`src/rtl/ram_arb_4p.sv`:
```
// ram_arb_4p: four-port arbiter/sequencer sharing one single-port RAM (round-robin by default).
// Define RAM_ARB_FIXED_PRIO_EN for fixed priority (port 0 highest) instead of round-robin.
module ram_arb_4p #(
  parameter int addr_size = 10,
  parameter int word_size = 8
) (
  input  logic                   clk,
  input  logic                   rst_n,
  input  logic [3:0]             req,
  input  logic [3:0]             wr,
  input  logic [4*addr_size-1:0] addr,
  input  logic [4*word_size-1:0] wdata,
  output logic [3:0]             ack,
  output logic [4*word_size-1:0] rdata,
  output logic                   ram_cs,
  output logic                   ram_wr,
  output logic [addr_size-1:0]   ram_addr,
  output logic [word_size-1:0]   ram_wdata,
  input  logic [word_size-1:0]   ram_rdata,
  output logic                   busy,
  output logic [1:0]             grant_id
);
  typedef enum logic {IDLE, ACCESS} state_t;
  state_t state_q, state_d;
  logic cs_q, cs_d, wr_q, wr_d, done, found;
  logic [addr_size-1:0] addr_q, addr_d;
  logic [word_size-1:0] wdata_q, wdata_d;
  logic [4*word_size-1:0] rdata_q, rdata_d;
  logic [3:0] ack_q, ack_d, mask, elig, rot;
  logic [1:0] gid_q, gid_d, base, off, win;
`ifdef RAM_ARB_FIXED_PRIO_EN
  assign base = 2'd0;
`else
  logic [1:0] ptr_q, ptr_d;
  assign base = ptr_q;
  assign ptr_d = found ? win + 2'd1 : ptr_q;
  always_ff @(posedge clk or negedge rst_n)
    if (!rst_n) ptr_q <= 2'd0;
    else ptr_q <= ptr_d;
`endif
  // The port completing at this edge is masked so it cannot win twice in a row.
  always_comb begin
    done = state_q == ACCESS;
    mask = done ? 4'b1 << gid_q : 4'b0;
    elig = req & ~mask;
    rot = 4'({elig, elig} >> base);
    found = |elig;
    off = rot[0] ? 2'd0 : rot[1] ? 2'd1 : rot[2] ? 2'd2 : 2'd3;
    win = base + off;
    state_d = found ? ACCESS : IDLE;
    cs_d = found;
    wr_d = found & wr[win];
    addr_d = found ? addr[win*addr_size +: addr_size] : addr_q;
    wdata_d = found ? wdata[win*word_size +: word_size] : wdata_q;
    gid_d = found ? win : 2'd0;
    ack_d = mask;
    rdata_d = rdata_q;
    if (done && !wr_q) rdata_d[gid_q*word_size +: word_size] = ram_rdata;
  end
  always_ff @(posedge clk or negedge rst_n)
    if (!rst_n) begin
      state_q <= IDLE;
      cs_q <= 1'b0;
      wr_q <= 1'b0;
      addr_q <= '0;
      wdata_q <= '0;
      rdata_q <= '0;
      ack_q <= '0;
      gid_q <= '0;
    end else begin
      state_q <= state_d;
      cs_q <= cs_d;
      wr_q <= wr_d;
      addr_q <= addr_d;
      wdata_q <= wdata_d;
      rdata_q <= rdata_d;
      ack_q <= ack_d;
      gid_q <= gid_d;
    end
  assign ack = ack_q;
  assign rdata = rdata_q;
  assign ram_cs = cs_q;
  assign ram_wr = wr_q;
  assign ram_addr = addr_q;
  assign ram_wdata = wdata_q;
  assign busy = cs_q;
  assign grant_id = gid_q;
endmodule

```
`config.mk`:
```
export PLATFORM = asap7
export DESIGN_NAME = ram_arb_4p
export DESIGN_NICKNAME = d
export VERILOG_FILES = /design/src/rtl/ram_arb_4p.sv
export SDC_FILE = /design/constraint.sdc
export NUM_CORES = 1
export LEC_CHECK = 0
export ABC_CLOCK_PERIOD_IN_PS = 350
export BUFFER_PORTS_ARGS = -buffer_cell BUFx2_ASAP7_75t_R
export CAP_MARGIN = 20
export CORE_MARGIN = 2.5
export CORE_UTILIZATION = 45
export CORNER = TC
export DETAILED_ROUTE_END_ITERATION = 12
export PLACE_DENSITY = 0.74
export SLEW_MARGIN = 20
export SYNTH_ARGS = -nofsm -noshare
export SYNTH_HDL_FRONTEND = slang
export SYNTH_SLANG_ARGS = --single-unit
```
`constraint.sdc`:
```
# times in ps, capacitances in fF
create_clock -name clk -period 350 [get_ports clk]
set_input_delay 70 -clock clk [delete_from_list [all_inputs] [get_ports clk]]
set_output_delay 70 -clock clk [all_outputs]
set_load 2 [all_outputs]
```
After elaboration in Yosys (flattened, before gate mapping)
Cells that the tools add are included.
{"block": "op_classes", "addsub": 3, "mul": 1, "div_mod_pow": 0, "magnitude_cmp": 1, "n_eq_ne": 0, "shift": 6, "mux": 9, "bitwise_logic": 3, "n_reduce_logical": 3}
{"operator": "indexed part select 40 x 7 -> 10 bit", "count": 1}
{"operator": "negation 5 -> 34 bit", "count": 1}
{"operator": "variable shift 8 x 34 -> 32 bit (first input constant)", "count": 1}
{"operator": "indexed part select 8 x 34 -> 32 bit", "count": 1}
{"operator": "bitwise mux 32 bit", "count": 1}
{"operator": "indexed part select 32 x 6 -> 8 bit", "count": 1}
{"operator": "right shift 8 x 2 -> 3 bit", "count": 1}
{"operator": "2-to-1 mux 2 bit", "count": 3}
{"operator": "multiplier 2 x 3 -> 5 bit (second input constant)", "count": 1}
{"operator": "AND 4 bit", "count": 1}
{"operator": "2-to-1 mux 4 bit", "count": 1}
{"operator": "inverter 4 bit", "count": 1}
{"operator": "OR reduction 4 bit", "count": 1}
{"operator": "<< shifter 1 x 2 -> 4 bit (first input constant)", "count": 1}
{"operator": "< comparator 2 x 3 -> 1 bit (second input constant)", "count": 1}
{"operator": "2-to-1 mux 1 bit", "count": 3}
{"operator": "adder 2 x 1 -> 2 bit (second input constant)", "count": 1}
{"operator": "adder 2 bit", "count": 1}
{"operator": "binary-select mux 1 bit (select 2 bit)", "count": 1}
{"operator": "AND 1 bit", "count": 1}
{"operator": "logical AND 1 bit", "count": 1}
{"operator": "logical NOT 1 bit", "count": 1}
{"block": "word_totals", "regBits": 61, "latchBits": 0, "mem_bits_rw": 0, "mem_bits_ro": 0, "input_bits": 90, "output_inout_bits": 59, "wordCells": 35, "n_memories": 0}

Longest topological paths before layout
Gate-level depths: netlist of run 1.
{"block": "logic_depth", "ltp_word": 12, "ltp_mapped": 10, "mapped_depth_nobuf": 7}

Worst setup path after synthesis of run 1
No wires, ideal clock.
{"block": "synth_timing", "path_kind": "reg2reg", "from": "register ptr_q[0] (netlist: base[0])", "to": "register addr_q[3] (netlist: ram_addr[3])", "setup_ps": 19.0, "t_arrival_ps": 341.1, "slack_ps": -10.1, "stages_incl_launch_ff": 11, "path_cell_list": "DFFASRHQNx1 > BUFx2 > NOR2x1 > AOI221x1 > AOI21x1 > AO211x2 > BUFx4f > BUFx2 > AND3x1 > OA31x2 > OA31x2"}
{"block": "synth_between", "elab_chain_len": 7}
{"item": "start, declared", "line_no": "34", "source": "logic [1:0] ptr_q, ptr_d;"}
{"item": "start signal, assigned", "line_no": "39", "source": "else ptr_q <= ptr_d;"}
{"item": "right shift 8 x 2 -> 3 bit", "line_no": "46", "source": "rot = 4'({elig, elig} >> base);"}
{"item": "2-to-1 mux 1 bit", "line_no": "48", "source": "off = rot[0] ? 2'd0 : rot[1] ? 2'd1 : rot[2] ? 2'd2 : 2'd3;"}
{"item": "2-to-1 mux 2 bit (2 in series)", "line_no": "48"}
{"item": "adder 2 bit *", "line_no": "49", "source": "win = base + off;"}
{"item": "multiplier 2 x 3 -> 5 bit *", "line_no": "53", "source": "addr_d = found ? addr[win*addr_size +: addr_size] : addr_q;"}
{"item": "indexed part select 40 x 7 -> 10 bit *", "line_no": "53"}
{"item": "end signal, assigned", "line_no": "74", "source": "addr_q <= addr_d;"}
{"item": "end, declared", "line_no": "26", "source": "logic [addr_size-1:0] addr_q, addr_d;"}
Mark *: on every way between the ends. The rest lies on a longest branch, timed or not.
A chain may end at the register's enable or synchronous reset.

Worst setup path after layout of run 1
{"block": "layout_timing", "from": "register ptr_q[0] (netlist: base[0])", "to": "register wdata_q[1] (netlist: ram_wdata[1])"}
{"block": "layout_between", "elab_chain_len": 6}
{"item": "right shift 8 x 2 -> 3 bit", "line_no": "46"}
{"item": "2-to-1 mux 1 bit", "line_no": "48"}
{"item": "2-to-1 mux 2 bit (2 in series)", "line_no": "48"}
{"item": "adder 2 bit *", "line_no": "49"}
{"item": "indexed part select 32 x 6 -> 8 bit *", "line_no": "54", "source": "wdata_d = found ? wdata[win*word_size +: word_size] : wdata_q;"}
{"item": "end signal, assigned", "line_no": "75", "source": "wdata_q <= wdata_d;"}
{"item": "end, declared", "line_no": "27", "source": "logic [word_size-1:0] wdata_q, wdata_d;"}
Marks and branches as above.

==> results of run 1 <==
## cell families after synthesis
group / synth area share, %
flops: 33.3
simple gates: 27.7
compound gates: 26.6
other cells: 0.0640
xor+xnor: 0.747
buf+inv: 11.5
## per-layer routing
metal  global-route usage, %  vias up
M1                         -     2195
M2                      15.2     3163
M3                      15.1      556
M4                      4.26      115
M5                      4.09        0
M6                         0        0
M7                         0        -
## per-stage QoR
stage,std cells,utilization [%],total power [mW]
finish,799,59.5,2.15
global route,799,59.5,2.23
CTS,798,59.1,2.14
detailed placement,777,57.3,1.91
global placement,777,57.3,1.88
floorplan,563,-,1.66
## power by group through the flow
stage	sequential [mW]	clock, mW	combinational [mW]
2_1_floorplan	0.416	0	1.25
3_3_place_gp	0.429	0	1.45
3_5_place_dp	0.430	0	1.48
4_1_cts	0.425	0.145	1.57
5_1_grt	0.431	0.152	1.65
6_report	0.425	0.142	1.58
## path summary, 6_finish.rpt
path                                endpoint  slack (ps)  cells past startpoint
worst max-delay path            ram_wdata[1]         -21                      9
worst min-delay path               rdata[30]          26                      1
worst max register to register  ram_wdata[1]         -21                      9
worst min register to register      rdata[1]          69                      2
max in group asynchronous       ram_wdata[0]         225                      2
min in group clk                   rdata[26]          32                      2
## area by class of cell
type                            instances  area (sq um)
Fill cell                             762          59.0
Timing Repair Buffer                  187          16.0
Tie cell                               60          2.62
Clock inverter                          5         0.452
Multi-Input combinational cell        319          38.1
Clock buffer                           11          1.06
Inverter                               69          3.13
Sequential cell                        60          22.7
Tap cell                               88          2.57
## worst max-delay path, cell delays in order, from the launching register on
cell	delay, ps
DFFASRHQNx1	83
BUFx3	35
NOR2x1	14
AOI221x1	22
NOR2x1	25
AO211x2	38
AND4x2	46
BUFx6f	26
AO221x1	30
OA31x2	29
## registers in the layout, indices dropped and copies added (netlist names)
name / count
ram_addr: 10
ack: 4
rdata: 32
ram_wr: 1
busy: 1
base: 2
ram_wdata: 8
grant_id: 2
## synth_stat cells, types with 2 or more instances
cell / instances
OR3x1: 21
AOI211x1: 2
DFFASRHQNx1: 60
AOI21x1: 6
AOI221x1: 4
BUFx2: 40
INVx1: 66
XNOR2x1: 2
OR2x2: 2
BUFx4f: 4
OA21x2: 11
AND5x1: 54
AO211x2: 2
NOR2x1: 20
AO21x1: 34
OA31x2: 38
AO221x1: 18
AND3x1: 64
NAND2x1: 28
BUFx3: 4
AND2x2: 2
BUFx6f: 7
## what timing repair did
item                       4_1_cts  5_1_grt
setup buffers                    3        0
resized for setup               11        7
pin swaps                        2        3
gates cloned                     2        1
setup endpoints to repair       18       21
==> metrics, run 1 <==
Starting Density=46.9%; Placer Congestion=0.600; Detail Route Antenna Nets=0; M3 wire len=~930 um; CTS buffer count=9; Worst-Skew Late Latency=64 ps; Period Utilization, post-route=106%; Die ar.=300 sq um; CTS root buffer=BUFx4; area leader, netlist=DFFASRHQNx1; maxcap violations=0; global route total overflow=0; clock sink count=60; Setup WS post-layout=-20.8 ps; via count=6029; Max Used Layer=M5; Setup WS pre-CTS=-12.0 ps; top post-synthesis cells by area=DFFASRHQNx1 33%, OA31x2 12%, AND5x1 9.2%, AND3x1 8.2%, AO21x1 4.4%; final net count=796; first-pass GRT wire length=3010 um; crit path time final=371 ps; Max Clk Rate=2.70 GHz; failing checks=negative setup slack; Tightest Pin Transition=144 ps; Synth cell types=37; Hold-fix buffers, CTS=0; maximum buffer depth of the clock tree=2; status=complete, but fails checks; crit path launch=base[0]; RSZ-0062 raised after global routing=yes; total detailed-routing wirelength=2030 um; Warnings, synthesis=1; number of global-route vias before repair=5523; Sw Ratio=approximately 44%; Slew headroom=55.1%; Clock Power Share=6.6%; routed len/inst=2.54 um; NetSw=948 uW; Critical Path RT=between 300 and 400 ps; largest net degree at the start of global routing=55; Most used DFF post-synth=DFFASRHQNx1; final hold vios=0; count of final setup violators=19; number of synthesized register bits=60; Syn Area/Cell=approximately 0.14 sq um; H-Tree Depth=3; GRT Resource Usage Total=7.85%; Synth top area share=33.3%; final hold slack=25.8 ps; wire length on M4=326 um; IO Pins=about 150; clk_skew=5.39 ps; Setup CP Type=register to register; Pre-antenna DRT Iters=4; Post-DP Area=83.4 sq um; CTS tree=done; die width=17.3 um; Pleak=60.3 nW; DRC violations left=0; Port Buffers=148; Setup crit end kind=register; sequential fraction of the synthesis area=33.3%; vias per cell=approximately 7.5; clk slew on worst S/H paths=24 ps; combinational power share=73.6%; WL M2=618 um; maximum vdd ir drop=7.04 mV; most common cell after layout, fill and taps aside=BUFx2; P_int=1.20 mW; PD cells=~25000 nW/um^2; most frequent cells in the layout=150 x BUFx2, 66 x INVx1, 64 x AND3x1, 60 x DFFASRHQNx1, 60 x TIEHIx1; worst reg2reg path startpoint=base[0]; Worst Path Arrival=415 ps; FP Rows=44; Syn Inst Count=about 500; accumulated negative setup slack=-311 ps; design area=86.6 sq um; Die H=17.3 um; Area Growth Syn to Fin=26.9%; DRT iter0 DRCs=between 150 and 200; crit start category=register; area of the mapped netlist=~68 sq um; Hold Path Class=primary input to async pin; antenna fix cells=0; core area=146 sq um; HPWL after detailed placement=1510 um; sequential share of power=19.8%; crit path max fanout=9; Slew Viols, Final=0; FFs w/ async S/R, synth=100%; share of post-route cells with drive strength above 1=a little under two fifths
(Power assumes the default switching activity.)
==> inputs of run 2 (changes only) <==
--- a/config.mk
+++ b/config.mk
@@ -13,6 +13,7 @@
 export CORNER = TC
 export DETAILED_ROUTE_END_ITERATION = 12
 export PLACE_DENSITY = 0.74
+export SETUP_SLACK_MARGIN = 15.0
 export SLEW_MARGIN = 20
 export SYNTH_ARGS = -nofsm -noshare
 export SYNTH_HDL_FRONTEND = slang
==> run 2 against run 1 <==
Effect of this change: the flow still finishes with violations (negative setup slack); non-clock buffer count down 1; design area is the same; wire length up 1.7%; sequential cell count is the same; largest power group unchanged.
==> metrics, run 2 (synthesis results as in run 1) <==
share of post-route cells with drive strength above 1=38.1% (-0.28 points); most common cell after layout, fill and taps aside=BUFx2; largest net degree at the start of global routing=76 (+38%); failing checks=negative setup slack; maximum buffer depth of the clock tree=2 (unchanged); Worst-Skew Late Latency=61 ps (-3 ps); Post-Route Utilization=59.5% (unchanged); Die ar.=300 sq um (unchanged); Setup CP Type=register to register; HPWL after detailed placement=1460 um (-3.3%); antenna fix cells=0 (unchanged); Worst Path Arrival=408 ps (-7 ps); Slew headroom=37.0% (-18 points); CTS buffer count=9 (unchanged); FF-to-FF path depth=9 (unchanged); number of global-route vias before repair=5438 (-1.5%); core area=146 sq um (unchanged); via count=6047 (+0.30%); design area=86.6 sq um (unchanged); Detail Route Antenna Nets=0 (unchanged); Hold Path Class=primary input to register; Setup WS post-layout=-14.0 ps (+6.89 ps); crit start category=register; maximum vdd ir drop=6.49 mV (-7.8%); Period Utilization, post-route=104% (-2.0 points); clk slew on worst S/H paths=21 ps (-3 ps); DRT iter0 DRCs=305 (+85%); Critical Path RT=394 ps (about the same); Placer Congestion=0.572 (-4.7%); Post-DP Area=82.4 sq um (-1.2%); final hold vios=0 (unchanged); max reg flops=32 (unchanged); Port Buffers=148 (unchanged); total power=2.20 mW (+2.4%); Tightest Pin Transition=201 ps (+57.7 ps); Hold-fix buffers, CTS=0 (unchanged); clk_skew=3.32 ps (-2.07 ps); FP Rows=44 (unchanged); routed len/inst=2.58 um (+1.7%); final hold slack=33.5 ps (+7.73 ps); clock sink count=60 (unchanged); crit path launch=grant_id[0]; PD cells=25400 nW/um^2 (+2.4%); Die H=17.3 um (unchanged); status=complete, but fails checks; crit path max fanout=9 (unchanged); Max Clk Rate=2.75 GHz (+1.9%); Area Growth Syn to Fin=26.9% (unchanged); total detailed-routing wirelength=2070 um (+1.7%); global route total overflow=0 (unchanged); Setup crit end kind=register; vias per cell=7.57 (+0.30%); Pleak=60.4 nW (+0.31%); final net count=796 (unchanged); RSZ-0062 raised after global routing=yes; GRT Resource Usage Total=7.75% (-0.11 points); Hold Path Depth=2; IO Pins=149 (unchanged); Hold Startpoint=ram_rdata[6]; CTS root buffer=BUFx4; Setup WS pre-CTS=-21.8 ps (-9.81 ps); die width=17.3 um (unchanged); worst reg2reg path startpoint=grant_id[0]; crit path time final=364 ps (-6.89 ps); Slew Viols, Final=0 (unchanged); CTS tree=done; most frequent cells in the layout=149 x BUFx2, 65 x INVx1, 64 x AND3x1, 60 x DFFASRHQNx1, 60 x TIEHIx1; Pre-antenna DRT Iters=4 (unchanged); DRC violations left=0 (unchanged); maxcap violations=0 (unchanged); first-pass GRT wire length=2990 um (-0.37%); count of final setup violators=18 (-1); H-Tree Depth=3 (unchanged); Starting Density=46.9% (unchanged)
-- run 2: per-layer routing --
layer | global-route usage (%) | wire length, um
M5 | 2.78 | 117
M6 | 0 | 0
M2 | 15.2 | 651
M7 | 0 | 0
M3 | 15.1 | 961
M4 | 4.98 | 335
-- run 2: where the power goes --
part / total, mW / internal [mW] / switching [mW]
registers: 0.421 / 0.360 / 0.0609
logic: 1.61 / 0.795 / 0.815
clock network: 0.170 / 0.0940 / 0.0760
-- run 2: cell type report --
type / instances / area, sq um
Timing Repair Buffer: 186 / 15.8
Inverter: 69 / 3.15
Tap cell: 88 / 2.57
Clock inverter: 2 / 0.160
Sequential cell: 60 / 22.7
Multi-Input combinational cell: 320 / 37.8
Clock buffer: 14 / 1.75
Fill cell: 785 / 59.0
Tie cell: 60 / 2.62
-- run 2: final timing paths --
kind                                endpoint  slack [ps]
worst max register to register  ram_wdata[0]         -14
min in group asynchronous          rdata[22]          47
worst min register to register      rdata[2]          70
worst min-delay path               rdata[30]          34
max in group asynchronous       ram_wdata[2]         251
worst max-delay path            ram_wdata[0]         -14
-- run 2: critical path, stage by stage (launching register included) --
cell and delay [ps]:
DFFASRHQNx1 77, BUFx6f 31, INVx4 9, OA31x2 30, OA21x2 27, AO211x2 40, BUFx6f 23, AND3x2 43
AO221x1 36, OA31x2 29
-- run 2: per-stage QoR --
| step | setup TNS [ps] | std cells |
|---|---|---|
| 2_1_floorplan | 0 | 563 |
| 3_3_place_gp | -223 | 770 |
| 3_5_place_dp | -359 | 770 |
| 4_1_cts | -244 | 789 |
| 5_1_grt | -332 | 799 |
| 6_report | -201 | 799 |
-- run 2: timing repair --
action,in CTS,in global routing
setup buffers,2,5
pin swaps,5,14
endpoints found under the setup margin,21,23
resized for setup,4,19
gates cloned,1,5
==> inputs of run 3 (changes only) <==
--- a/config.mk
+++ b/config.mk
@@ -8,7 +8,7 @@
 export ABC_CLOCK_PERIOD_IN_PS = 350
 export BUFFER_PORTS_ARGS = -buffer_cell BUFx2_ASAP7_75t_R
 export CAP_MARGIN = 20
-export CORE_MARGIN = 2.5
+export CORE_MARGIN = 1.2
 export CORE_UTILIZATION = 45
 export CORNER = TC
 export DETAILED_ROUTE_END_ITERATION = 12
==> run 3 against run 2 <==
Effect of this change: sequential share of layout area rose by 0.42 points; non-clock buffer count fell by 1; maximum frequency fell by 2.7%; first-iteration DRC count fell by 23%; final cell count did not move; largest cell class unchanged; combinational power fell by 8%; critical endpoint is now ram_wdata[6]; the run still ends with negative setup slack unresolved; die area fell by 28%; largest power group unchanged.
==> metrics, run 3 (synthesis results as in run 1) <==
status=complete, but fails checks; failing checks=negative setup slack; final hold vios=0 (unchanged); Setup crit end kind=register; count of final setup violators=19 (+1); maximum vdd ir drop=6.25 mV (-3.8%); RSZ-0062 raised after global routing=yes; routed len/inst=2.21 um (-14%); Period Utilization, post-route=107% (+2.9 points); CTS buffer count=9 (unchanged); DRC violations left=0 (unchanged); maxcap violations=0 (unchanged); Placed Cells incl. Taps=778 (+1.0%); WL M2=570 um (-12%); IO Pins=149 (unchanged); Slew headroom=35.9% (-1.1 points); FP Rows=45 (+2.3%); P_int=1.13 mW (-9.7%); CTS tree=done; Seq. cell area=22.7 sq um (unchanged); crit path time final=374 ps (+10.0 ps); first-pass GRT wire length=2730 um (-8.9%); GRT Max-Usage Layer=M3; most common cell after layout, fill and taps aside=BUFx2; wire length on M4=221 um (-34%); combinational power share=72.2% (-1.0 points); Hold Path Class=primary input to async pin; Sw Ratio=44.9% (+1.6 points); CTS root buffer=BUFx4; Worst Path Arrival=420 ps (+12 ps); antenna fix cells=0 (unchanged); Setup WS post-layout=-24.0 ps (-10.0 ps); clock sink count=60 (unchanged); Die ar.=217 sq um (-28%); Setup CP Type=register to register; sequential share of power=20.8% (+1.7 points); vias per cell=7.44 (-1.7%); Detail Route Antenna Nets=0 (unchanged); final net count=794 (-0.25%); Worst-Skew Late Latency=63 ps (+2 ps); most frequent cells in the layout=148 x BUFx2, 66 x INVx1, 64 x AND3x1, 60 x DFFASRHQNx1, 60 x TIEHIx1; max reg flops=32 (unchanged); GR Layer Usage M3=20.9% (+5.8 points); Fillers=783 (-0.25%); global route total overflow=0 (unchanged); GRT Resource Usage Total=9.84% (+2.1 points); Critical Path RT=396 ps (+2 ps); largest net degree at the start of global routing=76 (unchanged); share of post-route cells with drive strength above 1=37.9% (-0.17 points); Starting Density=45.9% (-1.0 points); Slew Viols, Final=0 (unchanged); M2 Usage GRT=20.7% (+5.5 points); Tightest Pin Transition=205 ps (+3.57 ps); clk_skew=4.17 ps (+0.844 ps); Final Instance Count excl. Fillers=799 (unchanged); total power=2.05 mW (-7.0%); M4 usage=2.64% (-2.3 points); total detailed-routing wirelength=1770 um (-14%); multi-input combinational cell area=37.6 sq um (-0.50%); DRT iter0 DRCs=234 (-23%); M3 wire len=894 um (-7.0%); via count=5946 (-1.7%); number of global-route vias before repair=5485 (+0.86%); Pre-antenna DRT Iters=4 (unchanged); Port Buffers=148 (unchanged); crit path max fanout=43 (+34); Hold-fix buffers, CTS=0 (unchanged); Placer Congestion=0.577 (+0.89%); die width=14.7 um (-15%); Die H=14.7 um (-15%); Max Clk Rate=2.67 GHz (-2.7%); Clock Power Share=7.0% (-0.7 points); HPWL after detailed placement=1270 um (-13%); accumulated negative setup slack=-366 ps (-166 ps); crit start category=register; maximum buffer depth of the clock tree=2 (unchanged); core area=149 sq um (+2.3%); clk slew on worst S/H paths=24 ps (+3 ps); NetSw=919 uW (-3.5%); Area Growth Syn to Fin=24.9%; Pleak=58.5 nW (-3.2%); H-Tree Depth=3 (unchanged); PD cells=24000 nW/um^2 (-5.5%)
-- run 3: cell types whose count changed in the layout (fill, tap and decap cells not counted), sizes merged --
cell,change
AND3,-1
BUF,-6
INV,+5
-- run 3: final cells by class --
| class | instances | share of cell area [%] |
|---|---|---|
| clock buffers | 9 | 1.08 |
| multi-input cells | 319 | 44.1 |
| repair buffers | 185 | 17.6 |
| clock inverters | 7 | 0.735 |
| inverters | 69 | 3.68 |
| flip-flops and latches | 60 | 26.7 |
| tie cells | 60 | 3.08 |
| well taps | 90 | 3.08 |
-- run 3: metal layers --
metal | part of all wire, % | up-vias
M7 | 0 | -
M6 | 0 | 0
M5 | 4.5 | 0
M4 | 13 | 81
M3 | 51 | 485
M2 | 32 | 3191
M1 | - | 2189
-- run 3: path summary, 6_finish.rpt --
check                        startpoint            to  slack, ps  cells past startpoint
setup reg to reg                base[0]  ram_wdata[6]        -24                      8
hold reg to reg                rdata[0]      rdata[0]         70                      2
min in group clk           ram_rdata[0]     rdata[24]         32                      2
setup / recovery                base[0]  ram_wdata[6]        -24                      8
hold / removal                    rst_n     rdata[22]         24                      2
max in group asynchronous         rst_n   ram_addr[5]        286                      2
-- run 3: per-stage QoR --
step           util, %  hold slack (ps)  instance area (sq um)  setup slack (ps)
3_5_place_dp      55.8             70.1                   83.1             -14.8
6_report          57.3             24.2                   85.3             -24.0
4_1_cts           57.2             29.9                   85.2             -14.4
3_3_place_gp      55.8             70.4                   83.1             -7.83
5_1_grt           57.3             27.7                   85.3             -29.1
2_1_floorplan        -             48.8                   71.1              3.50
-- run 3: power groups by stage --
stage | Clock, mW | Combinational [mW] | Sequential (mW)
after floorplan | 0 | 1.26 | 0.416
after global placement | 0 | 1.42 | 0.429
after detailed placement | 0 | 1.45 | 0.430
after CTS | 0.145 | 1.47 | 0.425
after global routing | 0.152 | 1.54 | 0.431
final | 0.144 | 1.48 | 0.425
-- run 3: repair_timing --
item                                    4_1_cts  5_1_grt
cloned                                        1        0
setup buffers                                 4        0
endpoints found under the setup margin       21       23
endpoints found under the hold margin         0        0
pin swaps                                     4        1
resized for setup                             6        2
-- run 3: critical path, cell delays in order, from the launching register on --
cell	delay [ps]
DFFASRHQNx1	83
XNOR2x1	36
NAND3x1	31
AOI221x1	32
AOI211x1	33
BUFx10	40
AND5x1	47
OR3x1	19
OA31x2	26
